File: config.mk
export PLATFORM = ihp-sg13g2
export DESIGN_NAME = fifo_drain_ctrl
export DESIGN_NICKNAME = d
export VERILOG_FILES = /design/src/rtl/fifo_drain_ctrl.sv
export SDC_FILE = /design/constraint.sdc
export NUM_CORES = 1
export LEC_CHECK = 0
export BUFFER_PORTS_ARGS = -buffer_cell sg13g2_buf_2
export CORE_ASPECT_RATIO = 0.9
export CORE_UTILIZATION = 56
export CTS_CLUSTER_SIZE = 4
export DETAILED_ROUTE_END_ITERATION = 16
export GPL_TIMING_DRIVEN = 0
export PLACE_DENSITY_LB_ADDON = 0.2
export SYNTH_ARGS = -nofsm -noshare
export SYNTH_HDL_FRONTEND = slang
export SYNTH_SLANG_ARGS = --single-unit
File: constraint.sdc
create_clock -name clk -period 1.19 [get_ports clk]
set_input_delay 0.119 -clock clk [delete_from_list [all_inputs] [get_ports clk]]
set_output_delay 0.119 -clock clk [all_outputs]
set_load 0.02 [all_outputs]
File: src/rtl/fifo_drain_ctrl.sv
// Read-side controller for a registered-output FIFO: issues pops, absorbs the read latency
// and streams words through a 2-entry skid buffer. Define FIFO_DRAIN_LAST_EN for out_last burst framing.
module fifo_drain_ctrl #(
  parameter int WIDTH     = 64,
  parameter int BURST_LEN = 4
) (
  input  logic             clk,
  input  logic             reset,
  input  logic             enable,
  input  logic             fifo_empty,
  output logic             fifo_ren,
  input  logic [WIDTH-1:0] fifo_dout,
  output logic             out_valid,
  input  logic             out_ready,
  output logic [WIDTH-1:0] out_data,
  output logic             out_last,
  output logic [15:0]      word_count,
  output logic             busy
);

  localparam logic [1:0] IDLE   = 2'd0;
  localparam logic [1:0] ACTIVE = 2'd1;
  localparam logic [1:0] DRAIN  = 2'd2;

  if (BURST_LEN < 1) begin : g_bad_burst
    $error("fifo_drain_ctrl: BURST_LEN must be at least 1");
  end

  logic [1:0]       state;
  logic [1:0]       state_next;
  logic [1:0]       occ;
  logic             inflight;
  logic [WIDTH-1:0] slot0;
  logic [WIDTH-1:0] slot1;
  logic             pop;
  logic [2:0]       committed;

  assign out_valid = (occ != 2'd0);
  assign out_data  = slot0;
  assign pop       = out_valid && out_ready;
  assign busy      = (state != IDLE);

  // Words already owed to the buffer: held entries plus the read whose data lands this cycle.
  assign committed = {1'b0, occ} + {2'b00, inflight};
  assign fifo_ren  = reset && enable && !fifo_empty && (state != DRAIN) &&
                     (committed < (3'd2 + {2'b00, pop}));

  always_comb begin
    state_next = state;
    case (state)
      IDLE: begin
        if (enable) state_next = ACTIVE;
      end
      ACTIVE: begin
        if (!enable) state_next = ((occ != 2'd0) || inflight) ? DRAIN : IDLE;
      end
      DRAIN: begin
        if (enable)
          state_next = ACTIVE;
        else if ((occ == 2'd0) && !inflight)
          state_next = IDLE;
      end
      default: state_next = IDLE;
    endcase
  end

  // slot0 is always the head; a capture lands in the first slot left free after this cycle's pop.
  always_ff @(posedge clk) begin
    if (!reset) begin
      state      <= IDLE;
      occ        <= 2'd0;
      inflight   <= 1'b0;
      slot0      <= '0;
      slot1      <= '0;
      word_count <= 16'd0;
    end else begin
      state    <= state_next;
      inflight <= fifo_ren;
      if (pop) word_count <= word_count + 16'd1;
      case ({inflight, pop})
        2'b10: begin
          if (occ == 2'd0)
            slot0 <= fifo_dout;
          else
            slot1 <= fifo_dout;
          occ <= occ + 2'd1;
        end
        2'b01: begin
          slot0 <= slot1;
          occ   <= occ - 2'd1;
        end
        2'b11: begin
          if (occ == 2'd1) begin
            slot0 <= fifo_dout;
          end else begin
            slot0 <= slot1;
            slot1 <= fifo_dout;
          end
        end
        default: ;
      endcase
    end
  end

`ifdef FIFO_DRAIN_LAST_EN
  localparam int              BEAT_W    = (BURST_LEN > 1) ? $clog2(BURST_LEN) : 1;
  localparam logic [BEAT_W-1:0] LAST_BEAT = BEAT_W'(BURST_LEN - 1);

  logic [BEAT_W-1:0] beat;

  always_ff @(posedge clk) begin
    if (!reset)
      beat <= '0;
    else if (pop)
      beat <= (beat == LAST_BEAT) ? '0 : beat + BEAT_W'(1);
  end

  assign out_last = out_valid && (beat == LAST_BEAT);
`else
  assign out_last = 1'b0;
`endif

endmodule

After elaboration in Yosys (flattened, before gate mapping). Cells that the tools add are included.

Register bits: 149. Input bits: 69. Output and inout port bits: 84. Word-level logic and storage cells: 57.

Add/subtract/negate cells: 5. $lt $le $gt $ge: 1. Eq/ne operators: 13. Muxes and demuxes: 13. Reductions and logical operators: 19.

Operators with widths (number): $mux 64 (4); $pmux 64 s3 (1); $pmux 64 s2 (1); $add 16x1->16 const B (1); $ne 2x2->1 const B (6); $mux 2 (5); $reduce_bool 2->1 (4); $eq 2x1->1 const B (3); $eq 2x2->1 const B (3); $logic_and 1x1->1 (6); $pmux 2 s3 (1); $reduce_and 3->1 (2); $logic_not 2->1 (2); $pmux 2 s2 (1); $add 2x1->3 (1); $add 2x1->3 const A (1); $lt 3x3->1 (1); $ne 3x3->1 const B (1); $reduce_bool 3->1 (1); $add 2x1->2 const B (1); $logic_not 1->1 (2); $reduce_and 2->1 (1); $sub 2x1->2 const B (1); $logic_or 1x1->1 (1).

Depth between registers and ports, before layout. Gate-level depths: netlist (run 1).

Depth after elaboration: 5. Gate-level depth with buffers: 8. Depth with buffers taken out: 4.

Least setup slack after synthesis (run 1). Ideal clock, no wire load.

Path type: flip-flop to flip-flop. Start: register occ[1]. End: register word_count[15]. Data arrival time: 960 ps. Required time: 1068 ps. Slack: 108 ps. Cell stages (with the launch flop): 7. Path buffers: 2. Path through: dfrbpq_1 > buf_16 > or2_1 > buf_8 > nand4_1 > nor3_2 > mux2_1.

Word-level cells in the longest chain between the ends: 2.

Ends and longest elaborated chain: from (decl) (line 31) `logic [1:0] occ;`; from (signal assigned) (line 86) `occ <= occ + 2'd1;`; from (signal assigned) (line 90) `occ <= occ - 2'd1;`; $reduce_bool 2->1 (line 38) `assign out_valid = (occ != 2'd0);`; via out_valid (line 13) `output logic out_valid,`; $logic_and 1x1->1 (line 40) `assign pop = out_valid && out_ready;`; to (signal assigned) (line 79) `if (pop) word_count <= word_count + 16'd1;`; to (decl) (line 17) `output logic [15:0] word_count,`.

The timed path passes the listed nets, and every way through them passes these cells. A chain may end at the register's enable or synchronous reset.

Worst setup path in the final report (run 1).
Start: register occ[1]. End: register slot0[30], in the netlist out_data[30].

Word-level cells in the longest chain between the ends: 5. Elaborated cells on any way between the ends: 12.

Ends and longest elaborated chain: $reduce_bool 2->1 (line 38); $logic_and 1x1->1 (line 40); $eq 2x2->1 or $eq 2x1->1 (tied branches) (line 80) `case ({inflight, pop})`; $ne 2x2->1 (no source line) or $reduce_bool 3->1 (tied branches); $reduce_and 2->1 (no source line); to (signal assigned) (line 83) `slot0 <= fifo_dout;`; to (signal assigned) (line 89) `slot0 <= slot1;`; to (signal assigned) (line 94) `slot0 <= fifo_dout;`; to (decl) (line 33) `logic [WIDTH-1:0] slot0;`.

Parallel ways exist; a longest one is shown, timed or not.

==> reports/qor.csv, run 1 <==
stage;metric;value;unit
sta;period utilization;1.02;
worst_setup_path;Crit. End Element;flop;
floorplanning;core area;0.0232;mm^2
floorplanning;die area;0.0355;mm^2
sta;RSZ-0062 raised after global routing;yes;
grt;layer with the highest usage;Metal2;
sta;worst setup margin;-0.0251;ns
clock_tree;root buf cell;buf_8;
routing;Metal4 wire len;1950;um
finish;Area growth syn-to-layout;51.3;%
clock_tree;# H-tree levels;5;
worst_hold_path;Hold Crit Class;in -> reg;
finish;Util after Layout;0.859;
placement;placed cell count;1043;
synthesis;register area share after synthesis;0.555;
floorplanning;DIE WIDTH;197;um
finish;share of cells above drive strength 1;0.265;
clock_tree;CTS clk-pin slew, worst paths;0.03;ns
floorplanning;Starting Density;0.568;
clock_tree;total CTS buffers;49;
clock_tree;CTS tree;done;
power_and_ir_drop;Comb power frac;0.081;
routing;total number of vias;6765;
grt;gr ovfl total;0;
routing;Metal2 WL;18700;um
grt;pin count of the biggest net entering global routing;17;
power_and_ir_drop;sw frac;0.176;
worst_setup_path;Critical Path Fanout Max;8;
routing;Remaining DRCs;0;
placement;placed cell area;0.0160;mm^2
grt;GRT Util Overall;0.122;
power_and_ir_drop;sw power;2.47;mW
grt;vias in the first global route;6877;
sta;Slew HR;0.902;
synthesis;synthesized area;0.0132;mm^2
synthesis;Seq cells post-synth;149;
sta;pins over their fanout limit;1;
flow_run;maxcap violations;0;
synthesis;syn avg cell area;19.0;um^2
clock_tree;clock buffer depth;3;
synthesis;Primary FF master, synth;dfrbpq_1;
routing;Metal3 wire length;13300;um
routing;Detailed Route WL;34000;um
floorplanning;Placement Rows;38;
routing;First DRT Iteration DRCs;540;
sta;Final setup violation count;7;
worst_setup_path;crit path launch type;flop;
finish;Antenna Cells;0;
floorplanning;Die H;180;um
power_and_ir_drop;cell area power density;704;mW/mm^2
power_and_ir_drop;Leak;419;nW
synthesis;synth unique cells;33;
power_and_ir_drop;Int Pwr;11.6;mW
grt;initial antenna violation count;0;
floorplanning;n_taps;0;
sta;clk_skew;0.00664;ns
clock_tree;CTS sink count;149;
routing;post-DR vias/cell;5.66;
finish;fin area;0.0199;mm^2
worst_setup_path;Reg2Reg Depth;9;
sta;post-layout minimum cycle time;1.22;ns
power_and_ir_drop;Clock Power Share;0.415;
grt;Metal4 GRT Util;0.00594;
synthesis;Synth Warn #;1;
placement;PortBufs;149;
sta;Final Hold Fails;0;
worst_hold_path;hold path cells;4;
sta;Max Freq;823;MHz
power_and_ir_drop;sequential share of power;0.504;
placement;gpl congestion;0.534;
sta;Slew Limit Fails;0;
finish;layout filler cell count;707;
worst_setup_path;critical path class;reg -> reg;
worst_setup_path;worst endpoint required time;1.44;ns
routing;wire per inst;28.4;um
run_status;status;finished, violations left;
worst_setup_path;CP arrival;1.46;ns
finish;Layout Cells excl Fill;1196;
routing;drt pass-1 iters;5;
sta;Least-Margin Pin Slew;0.246;ns
run_status;failing checks;max-fanout violations, negative setup slack;
grt;global-route wire length before repair;49800;um
finish;Nets;1256;
sta;hold_ws;0.0275;ns
placement;placed wire-length estimate;21200;um
grt;Metal2 Use GR;0.330;
routing;Detail Route Antenna Nets;0;
floorplanning;# IOs;153;
synthesis;Cells after Synth;694;
power_and_ir_drop;peak supply drop;17.1;mV
grt;GR Layer Usage Metal3;0.170;
clock_tree;Skew-Pair Late Insertion Delay;0.37;ns
[synth_stat cells (4+ instances only)]
cell type,instances,area share
nor2_1,13,0.0072
buf_1,24,0.013
buf_8,23,0.041
buf_4,5,0.0055
or3_1,4,0.0039
nor4_1,6,0.0050
o21ai_1,74,0.051
inv_1,9,0.0037
nand2_1,68,0.038
xnor2_1,8,0.0088
a21oi_1,138,0.095
buf_2,8,0.0055
dfrbpq_1,149,0.55
nand4_1,5,0.0041
mux2_1,66,0.091
and2_1,66,0.046
[routing by layer]
layer / part of all wire / vias to the layer above
Metal1: - / 3370
Metal5: 0.0011 / -
Metal3: 0.39 / 295
Metal2: 0.55 / 3096
Metal4: 0.057 / 4
[power by group through the flow]
stage          Clock (mW)  Sequential, mW  Combinational [mW]
4_1_cts              5.81            7.06                1.04
2_1_floorplan           0            7.19               0.370
6_report             5.82            7.06                1.14
3_5_place_dp            0            7.11               0.813
3_3_place_gp            0            7.11               0.764
5_1_grt              6.08            7.07                1.22
[area by class of cell]
class	count	area, um^2	share of cell area
Sequential cell	149	7300	0.367
Multi-Input combinational cell	472	5060	0.254
Timing Repair Buffer	300	3900	0.196
Clock buffer	49	1500	0.0755
Tie cell	150	1090	0.0547
Buffer	55	942	0.0473
Clock inverter	11	59.9	0.00301
Inverter	10	58.1	0.00292
[worst max-delay path: stages (launching register included)]
cell,delay [ns]
dfrbpq_2,0.22
or2_1,0.16
o21ai_1,0.15
buf_8,0.12
buf_16,0.08
buf_16,0.08
buf_16,0.07
buf_1,0.07
o21ai_1,0.06
a21oi_1,0.07
[cells in the final DEF, fill, tap and decap left out, drive strengths merged, types with 4 or more instances in the layout]
cell / instances
mux2: 67
nor3: 4
o21ai: 74
dfrbpq: 149
buf: 338
dlygate4sd3: 66
a21oi: 138
nand2: 68
tiehi: 149
inv: 21
nand4: 5
xnor2: 8
nor2: 13
nor4: 6
and2: 66
or3: 4
[final timing paths]
path / startpoint / to / slack [ns]
setup reg to reg: occ[1] / out_data[30] / -0.03
hold / removal: out_ready / word_count[1] / 0.03
hold reg to reg: state[1] / state[0] / 0.32
setup / recovery: occ[1] / out_data[30] / -0.03
[logic make-up (layout without fill, tap and decap cells)]
| family | count (synthesis) | in the layout | synth area share |
|---|---|---|---|
| AND/OR/NAND/NOR | 181 | 181 | 0.119 |
| AO/OA/AOI/OAI | 213 | 213 | 0.147 |
| other | 2 | 150 | 0.00110 |
| multiplexers | 67 | 67 | 0.0925 |
| flip-flops | 149 | 149 | 0.555 |
| XOR/XNOR | 11 | 11 | 0.0121 |
| buffers and inverters | 71 | 425 | 0.0732 |
[state kept, by name, summed over array words and instances, names as in the netlist]
signal	cells
inflight	1
occ	2
out_data	64
slot1	64
state	2
word_count	16
[per-stage QoR]
stage	power (mW)	worst slack (ns)	setup TNS (ns)
floorplan	7.56	0.108	0
global placement	7.87	-0.0772	-0.935
detailed placement	7.92	-0.565	-55.68
CTS	13.9	-0.0468	-0.0468
global route	14.4	-0.123	-3.56
finish	14.0	-0.0251	-0.104
[timing repair]
| action | 4_1_cts | 5_1_grt |
|---|---|---|
| setup endpoints to repair | 130 | 114 |
| endpoints found under the hold margin | 69 | 0 |
| hold buffers | 66 | 0 |
| resized for setup | 113 | 47 |
| setup buffers | 14 | 20 |
| pin swaps | 15 | 20 |
Power figures use the tool's default switching activity.
==> run 2: changes to the inputs <==
--- a/config.mk
+++ b/config.mk
@@ -12,6 +12,7 @@
 export DETAILED_ROUTE_END_ITERATION = 16
 export GPL_TIMING_DRIVEN = 0
 export PLACE_DENSITY_LB_ADDON = 0.2
+export RECOVER_POWER = 100
 export SYNTH_ARGS = -nofsm -noshare
 export SYNTH_HDL_FRONTEND = slang
 export SYNTH_SLANG_ARGS = --single-unit
==> run 2 against run 1 <==
Against the previous run: the run still ends with max-fanout violations, negative setup slack unresolved; sequential share of layout area up 0.27 points; global-route usage unchanged; non-clock buffer count unchanged; sequential cell count unchanged; worst hold slack worse by 0.0020 ns; clock-buffer cell count unchanged; sequential power about the same; critical path depth down 1; die area unchanged; via count down 0.10%; fmax up 0.16%; core utilization down 0.63 points; highest routed layer unchanged.
==> reports/qor.csv, run 2 (synthesis results as in run 1) <==
stage;metric;value;unit;change
placement;placed wire-length estimate;21200;um;unchanged
finish;share of cells above drive strength 1;0.198;;-0.0669
run_status;failing checks;max-fanout violations, negative setup slack;;
grt;gr ovfl total;0;;unchanged
clock_tree;total CTS buffers;49;;unchanged
floorplanning;Placement Rows;38;;unchanged
worst_setup_path;crit path launch type;flop;;
worst_setup_path;Critical Path Fanout Max;8;;unchanged
floorplanning;# IOs;153;;unchanged
clock_tree;root buf cell;buf_8;;
clock_tree;clock buffer depth;3;;unchanged
grt;global-route wire length before repair;49800;um;unchanged
routing;Detail Route Antenna Nets;0;;unchanged
sta;Final setup violation count;10;;+3
routing;drt pass-1 iters;5;;unchanged
finish;Area growth syn-to-layout;50.2;%;
routing;wire per inst;28.4;um;about the same
floorplanning;die area;0.0355;mm^2;unchanged
power_and_ir_drop;Leak;415;nW;-0.78%
routing;post-DR vias/cell;5.65;;-0.10%
worst_hold_path;Hold Crit Class;in -> reg;;
floorplanning;core area;0.0232;mm^2;unchanged
finish;Nets;1256;;unchanged
power_and_ir_drop;sequential share of power;0.505;;about the same
finish;fin area;0.0198;mm^2;-0.73%
sta;Slew HR;0.902;;about the same
placement;placed cell area;0.0160;mm^2;unchanged
worst_setup_path;Reg2Reg Depth;8;;-1
sta;Slew Limit Fails;0;;unchanged
clock_tree;CTS tree;done;;
clock_tree;CTS clk-pin slew, worst paths;0.03;ns;about the same
routing;Remaining DRCs;0;;unchanged
sta;clk_skew;0.00661;ns;-0.0000254 ns
sta;Max Freq;824;MHz;+0.16%
finish;most frequent cells in the layout;tiehi, dfrbpq_1, buf_1;;
floorplanning;n_taps;0;;unchanged
grt;vias in the first global route;6877;;unchanged
sta;period utilization;1.02;;-0.00167
sta;RSZ-0062 raised after global routing;yes;;
floorplanning;Die H;180;um;unchanged
placement;PortBufs;149;;unchanged
finish;most common cell after layout, fill and taps aside;tiehi;;
floorplanning;Starting Density;0.568;;unchanged
grt;pin count of the biggest net entering global routing;17;;unchanged
worst_setup_path;worst endpoint required time;1.43;ns;about the same
routing;First DRT Iteration DRCs;489;;-9.4%
worst_setup_path;critical path class;reg -> reg;;
finish;layout filler cell count;759;;+7.4%
worst_hold_path;hold path cells;4;;unchanged
worst_setup_path;Crit. End Element;flop;;
power_and_ir_drop;Design Power;14.0;mW;-0.21%
worst_setup_path;CP arrival;1.45;ns;about the same
power_and_ir_drop;sw power;2.47;mW;about the same
power_and_ir_drop;Int Pwr;11.5;mW;-0.26%
sta;Final Hold Fails;0;;unchanged
floorplanning;DIE WIDTH;197;um;unchanged
sta;worst setup margin;-0.0232;ns;+0.00199 ns
clock_tree;CTS sink count;149;;unchanged
sta;post-layout minimum cycle time;1.21;ns;-0.00199 ns
sta;Least-Margin Pin Slew;0.247;ns;+0.000923 ns
power_and_ir_drop;Clock Power Share;0.416;;about the same
run_status;status;finished, violations left;;
power_and_ir_drop;sw frac;0.176;;+0.000398
sta;pins over their fanout limit;1;;unchanged
routing;Detailed Route WL;34000;um;about the same
clock_tree;# H-tree levels;5;;unchanged
grt;GRT Util Overall;0.122;;unchanged
grt;initial antenna violation count;0;;unchanged
routing;total number of vias;6758;;-0.10%
clock_tree;Skew-Pair Late Insertion Delay;0.37;ns;about the same
power_and_ir_drop;Comb power frac;0.079;;-0.002
power_and_ir_drop;cell area power density;708;mW/mm^2;+0.53%
placement;gpl congestion;0.534;;unchanged
flow_run;maxcap violations;0;;unchanged
finish;Antenna Cells;0;;unchanged
power_and_ir_drop;peak supply drop;12.6;mV;-26%
## run 2: repair_timing
item,in CTS,in global routing
hold buffers,66,0
resized for setup,113,47
setup endpoints to repair,130,114
gates cloned,0,0
setup buffers,14,20
endpoints found under the hold margin,69,0
pin swaps,15,20
## run 2: cell type report
cell class	count	area [um^2]	share of cell area
sequential	149	7300	0.370
multi-input combinational	472	5060	0.256
timing repair buffer	300	3750	0.190
clock buffer	49	1500	0.0761
tie	150	1090	0.0551
buffer	55	942	0.0476
clock inverter	11	59.9	0.00303
inverter	10	58.1	0.00294
## run 2: path summary, 6_finish.rpt
path                                 from            end  slack, ns
worst max-delay path             inflight   out_data[29]      -0.02
worst min-delay path            out_ready  word_count[1]       0.03
worst max register to register   inflight   out_data[29]      -0.02
worst min register to register   state[1]       state[0]       0.32
## run 2: power groups by stage
| stage | clock network [mW] | registers [mW] | logic, mW |
|---|---|---|---|
| floorplan | 0 | 7.19 | 0.370 |
| global placement | 0 | 7.11 | 0.764 |
| detailed placement | 0 | 7.11 | 0.813 |
| CTS | 5.81 | 7.06 | 1.04 |
| global route | 6.08 | 7.07 | 1.19 |
| finish | 5.82 | 7.06 | 1.11 |
## run 2: layer usage
layer,routed length [um],GRT usage
Metal2,18900,0.330
Metal4,1820,0.00594
Metal3,13300,0.170
Metal5,10,0
## run 2: critical path, stage by stage (launching register included)
cell and delay [ns]:
dfrbpq_2 0.21, nand2b_1 0.10, a21o_1 0.12, buf_4 0.10, buf_4 0.13, buf_2 0.11
buf_4 0.13, nand2_1 0.07, a21oi_1 0.10
## run 2: per-stage QoR
stage               setup TNS, ns  setup WS [ns]  utilization  hold slack, ns  std cells
global placement           -0.935        -0.0772        0.673           0.248        991
CTS                       -0.0468        -0.0468        0.830         0.00784       1181
floorplan                       0          0.108            -           0.178        842
finish                     -0.125        -0.0232        0.853          0.0255       1196
detailed placement         -55.68         -0.565        0.689           0.249       1043
global route                -3.59         -0.123        0.853          0.0415       1196
==> run 3: changes to the inputs <==
==> constraint.sdc (replaced) <==
create_clock -name clk -period 1.3 [get_ports clk]
set_input_delay 0.13 -clock clk [delete_from_list [all_inputs] [get_ports clk]]
set_output_delay 0.13 -clock clk [all_outputs]
set_load 0.02 [all_outputs]
==> run 3 against run 2 <==
Against the previous run: the flow finishes with violations (max-fanout violations); clock skew hardly changed; sequential cell count stayed put; via count decreased by 4.2%; sequential share of layout area grew 1.3 points; setup slack better by 0.057 ns; die area unchanged; final cell count down 1.5%; global-route usage fell by 0.47 points; critical path type is now reg -> out; largest cell class unchanged.
==> reports/qor.csv, run 3 (synthesis results as in run 1) <==
stage;metric;value;unit;change
run_status;status;finished, violations left;;
run_status;failing checks;max-fanout violations;;
power_and_ir_drop;Leak;441;nW;+6.2%
floorplanning;Die H;180;um;unchanged
power_and_ir_drop;sw frac;0.174;;-0.00216
placement;placed wire-length estimate;21200;um;unchanged
power_and_ir_drop;sw power;2.22;mW;-10%
clock_tree;root buf cell;buf_8;;
placement;gpl congestion;0.534;;unchanged
finish;Nets;1238;;-1.4%
clock_tree;CTS tree;done;;
finish;most frequent cells in the layout;buf_2, tiehi, dfrbpq_1;;
sta;Least-Margin Pin Slew;0.291;ns;+0.0443 ns
power_and_ir_drop;Design Power;12.7;mW;-8.9%
routing;post-DR vias/cell;5.49;;-2.8%
floorplanning;Placement Rows;38;;unchanged
grt;gr ovfl total;0;;unchanged
worst_setup_path;critical path class;reg -> out;;
floorplanning;# IOs;153;;unchanged
routing;drt pass-1 iters;5;;unchanged
routing;Detailed Route WL;31500;um;-7.3%
worst_setup_path;worst endpoint required time;1.17;ns;-0.26 ns
grt;global-route wire length before repair;48100;um;-3.5%
sta;Slew HR;0.884;;-0.0177
floorplanning;core area;0.0232;mm^2;unchanged
sta;Slew Limit Fails;0;;unchanged
flow_run;maxcap violations;0;;unchanged
routing;Remaining DRCs;0;;unchanged
power_and_ir_drop;Clock Power Share;0.417;;about the same
finish;Antenna Cells;0;;unchanged
power_and_ir_drop;Int Pwr;10.5;mW;-8.7%
grt;GRT Util Overall;0.117;;-0.00474
routing;Detail Route Antenna Nets;0;;unchanged
floorplanning;n_taps;0;;unchanged
floorplanning;Starting Density;0.568;;unchanged
power_and_ir_drop;cell area power density;667;mW/mm^2;-5.8%
routing;wire per inst;26.8;um;-5.9%
sta;Final Hold Fails;0;;unchanged
clock_tree;CTS clk-pin slew, worst paths;0.03;ns;about the same
worst_setup_path;Critical Path Fanout Max;7;;-1
clock_tree;Skew-Pair Late Insertion Delay;0.37;ns;about the same
finish;most common cell after layout, fill and taps aside;buf_2;;
power_and_ir_drop;peak supply drop;12.2;mV;-3.2%
sta;period utilization;0.974;;
clock_tree;# H-tree levels;5;;unchanged
sta;worst setup margin;0.0339;ns;+0.0570 ns
finish;layout filler cell count;793;;+4.5%
power_and_ir_drop;Comb power frac;0.076;;-0.003
clock_tree;total CTS buffers;49;;unchanged
worst_setup_path;Crit. End Element;output pin;;
sta;Max Freq;790;MHz;
sta;setup tns final;0;ns;+0.125 ns
finish;Area growth syn-to-layout;45.3;%;
sta;hold_ws;0.0339;ns;+0.00838 ns
grt;vias in the first global route;6736;;-2.1%
floorplanning;DIE WIDTH;197;um;unchanged
finish;multi-input combinational cell area;0.00500;mm^2;-1.3%
routing;First DRT Iteration DRCs;426;;-13%
clock_tree;clock buffer depth;3;;unchanged
worst_setup_path;CP arrival;1.14;ns;-0.31 ns
grt;pin count of the biggest net entering global routing;17;;unchanged
placement;pre-CTS setup slack;-0.455;ns;+0.110 ns
floorplanning;die area;0.0355;mm^2;unchanged
sta;Final setup violation count;0;;-10
routing;total number of vias;6471;;-4.2%
sta;post-layout minimum cycle time;1.27;ns;
power_and_ir_drop;sequential share of power;0.507;;+0.002
finish;Reg area;0.00730;mm^2;unchanged
clock_tree;CTS sink count;149;;unchanged
worst_hold_path;Hold Crit Class;in -> reg;;
worst_setup_path;crit path launch type;flop;;
placement;PortBufs;149;;unchanged
sta;RSZ-0062 raised after global routing;yes;;
sta;clk_skew;0.00621;ns;-0.000398 ns
grt;initial antenna violation count;0;;unchanged
finish;share of cells above drive strength 1;0.250;;+0.0523
sta;pins over their fanout limit;1;;unchanged
-- run 3: cell count changes in the layout (fill, tap and decap cells not counted), sizes merged --
cell  change
buf      -18
-- run 3: path summary, 6_finish.rpt --
path | start | endpoint | depth (start not counted) | slack [ns]
worst min register to register | state[1] | state[0] | 1 | 0.32
worst max register to register | occ[1] | out_data[63] | 9 | 0.05
worst max-delay path | occ[1] | fifo_ren | 5 | 0.03
worst min-delay path | out_ready | word_count[1] | 4 | 0.03
-- run 3: cell type report --
cell class                 count  area share
clock buffer                  49      0.0787
inverter                      10     0.00294
multi-input combinational    472       0.261
tie                          150      0.0570
clock inverter                11     0.00313
sequential                   149       0.382
timing repair buffer         279       0.171
buffer                        58      0.0439
-- run 3: routing by layer --
layer	vias up	wire, um	GRT usage
Metal2	2972	17600	0.314
Metal1	3329	-	-
Metal4	2	957	0.00297
Metal3	168	13000	0.168
Metal5	-	2	0
-- run 3: worst max-delay path: stages, from the launching register on --
cell,delay [ns]
dfrbpq_2,0.21
buf_1,0.08
a21oi_1,0.10
a21oi_2,0.06
nor4_2,0.17
buf_2,0.14
-- run 3: through the flow --
step                      utilization  std cells  area [um^2]
after detailed placement        0.689       1043        16000
after global placement          0.673        991        15600
after floorplan                     -        842        14200
after CTS                       0.814       1170        18900
after global routing            0.825       1178        19100
final                           0.825       1178        19100
-- run 3: what timing repair did --
item,in CTS,in global routing
gates resized for setup,64,38
pin swaps,1,11
setup buffers,1,11
hold endpoints to repair,67,0
endpoints found under the setup margin,125,100
hold buffers,66,0
-- run 3: power by group through the flow --
stage | clock network, mW | logic, mW | registers, mW
2_1_floorplan | 0 | 0.339 | 6.58
3_3_place_gp | 0 | 0.700 | 6.51
3_5_place_dp | 0 | 0.744 | 6.51
4_1_cts | 5.32 | 0.907 | 6.46
5_1_grt | 5.57 | 1.04 | 6.47
6_report | 5.32 | 0.963 | 6.47
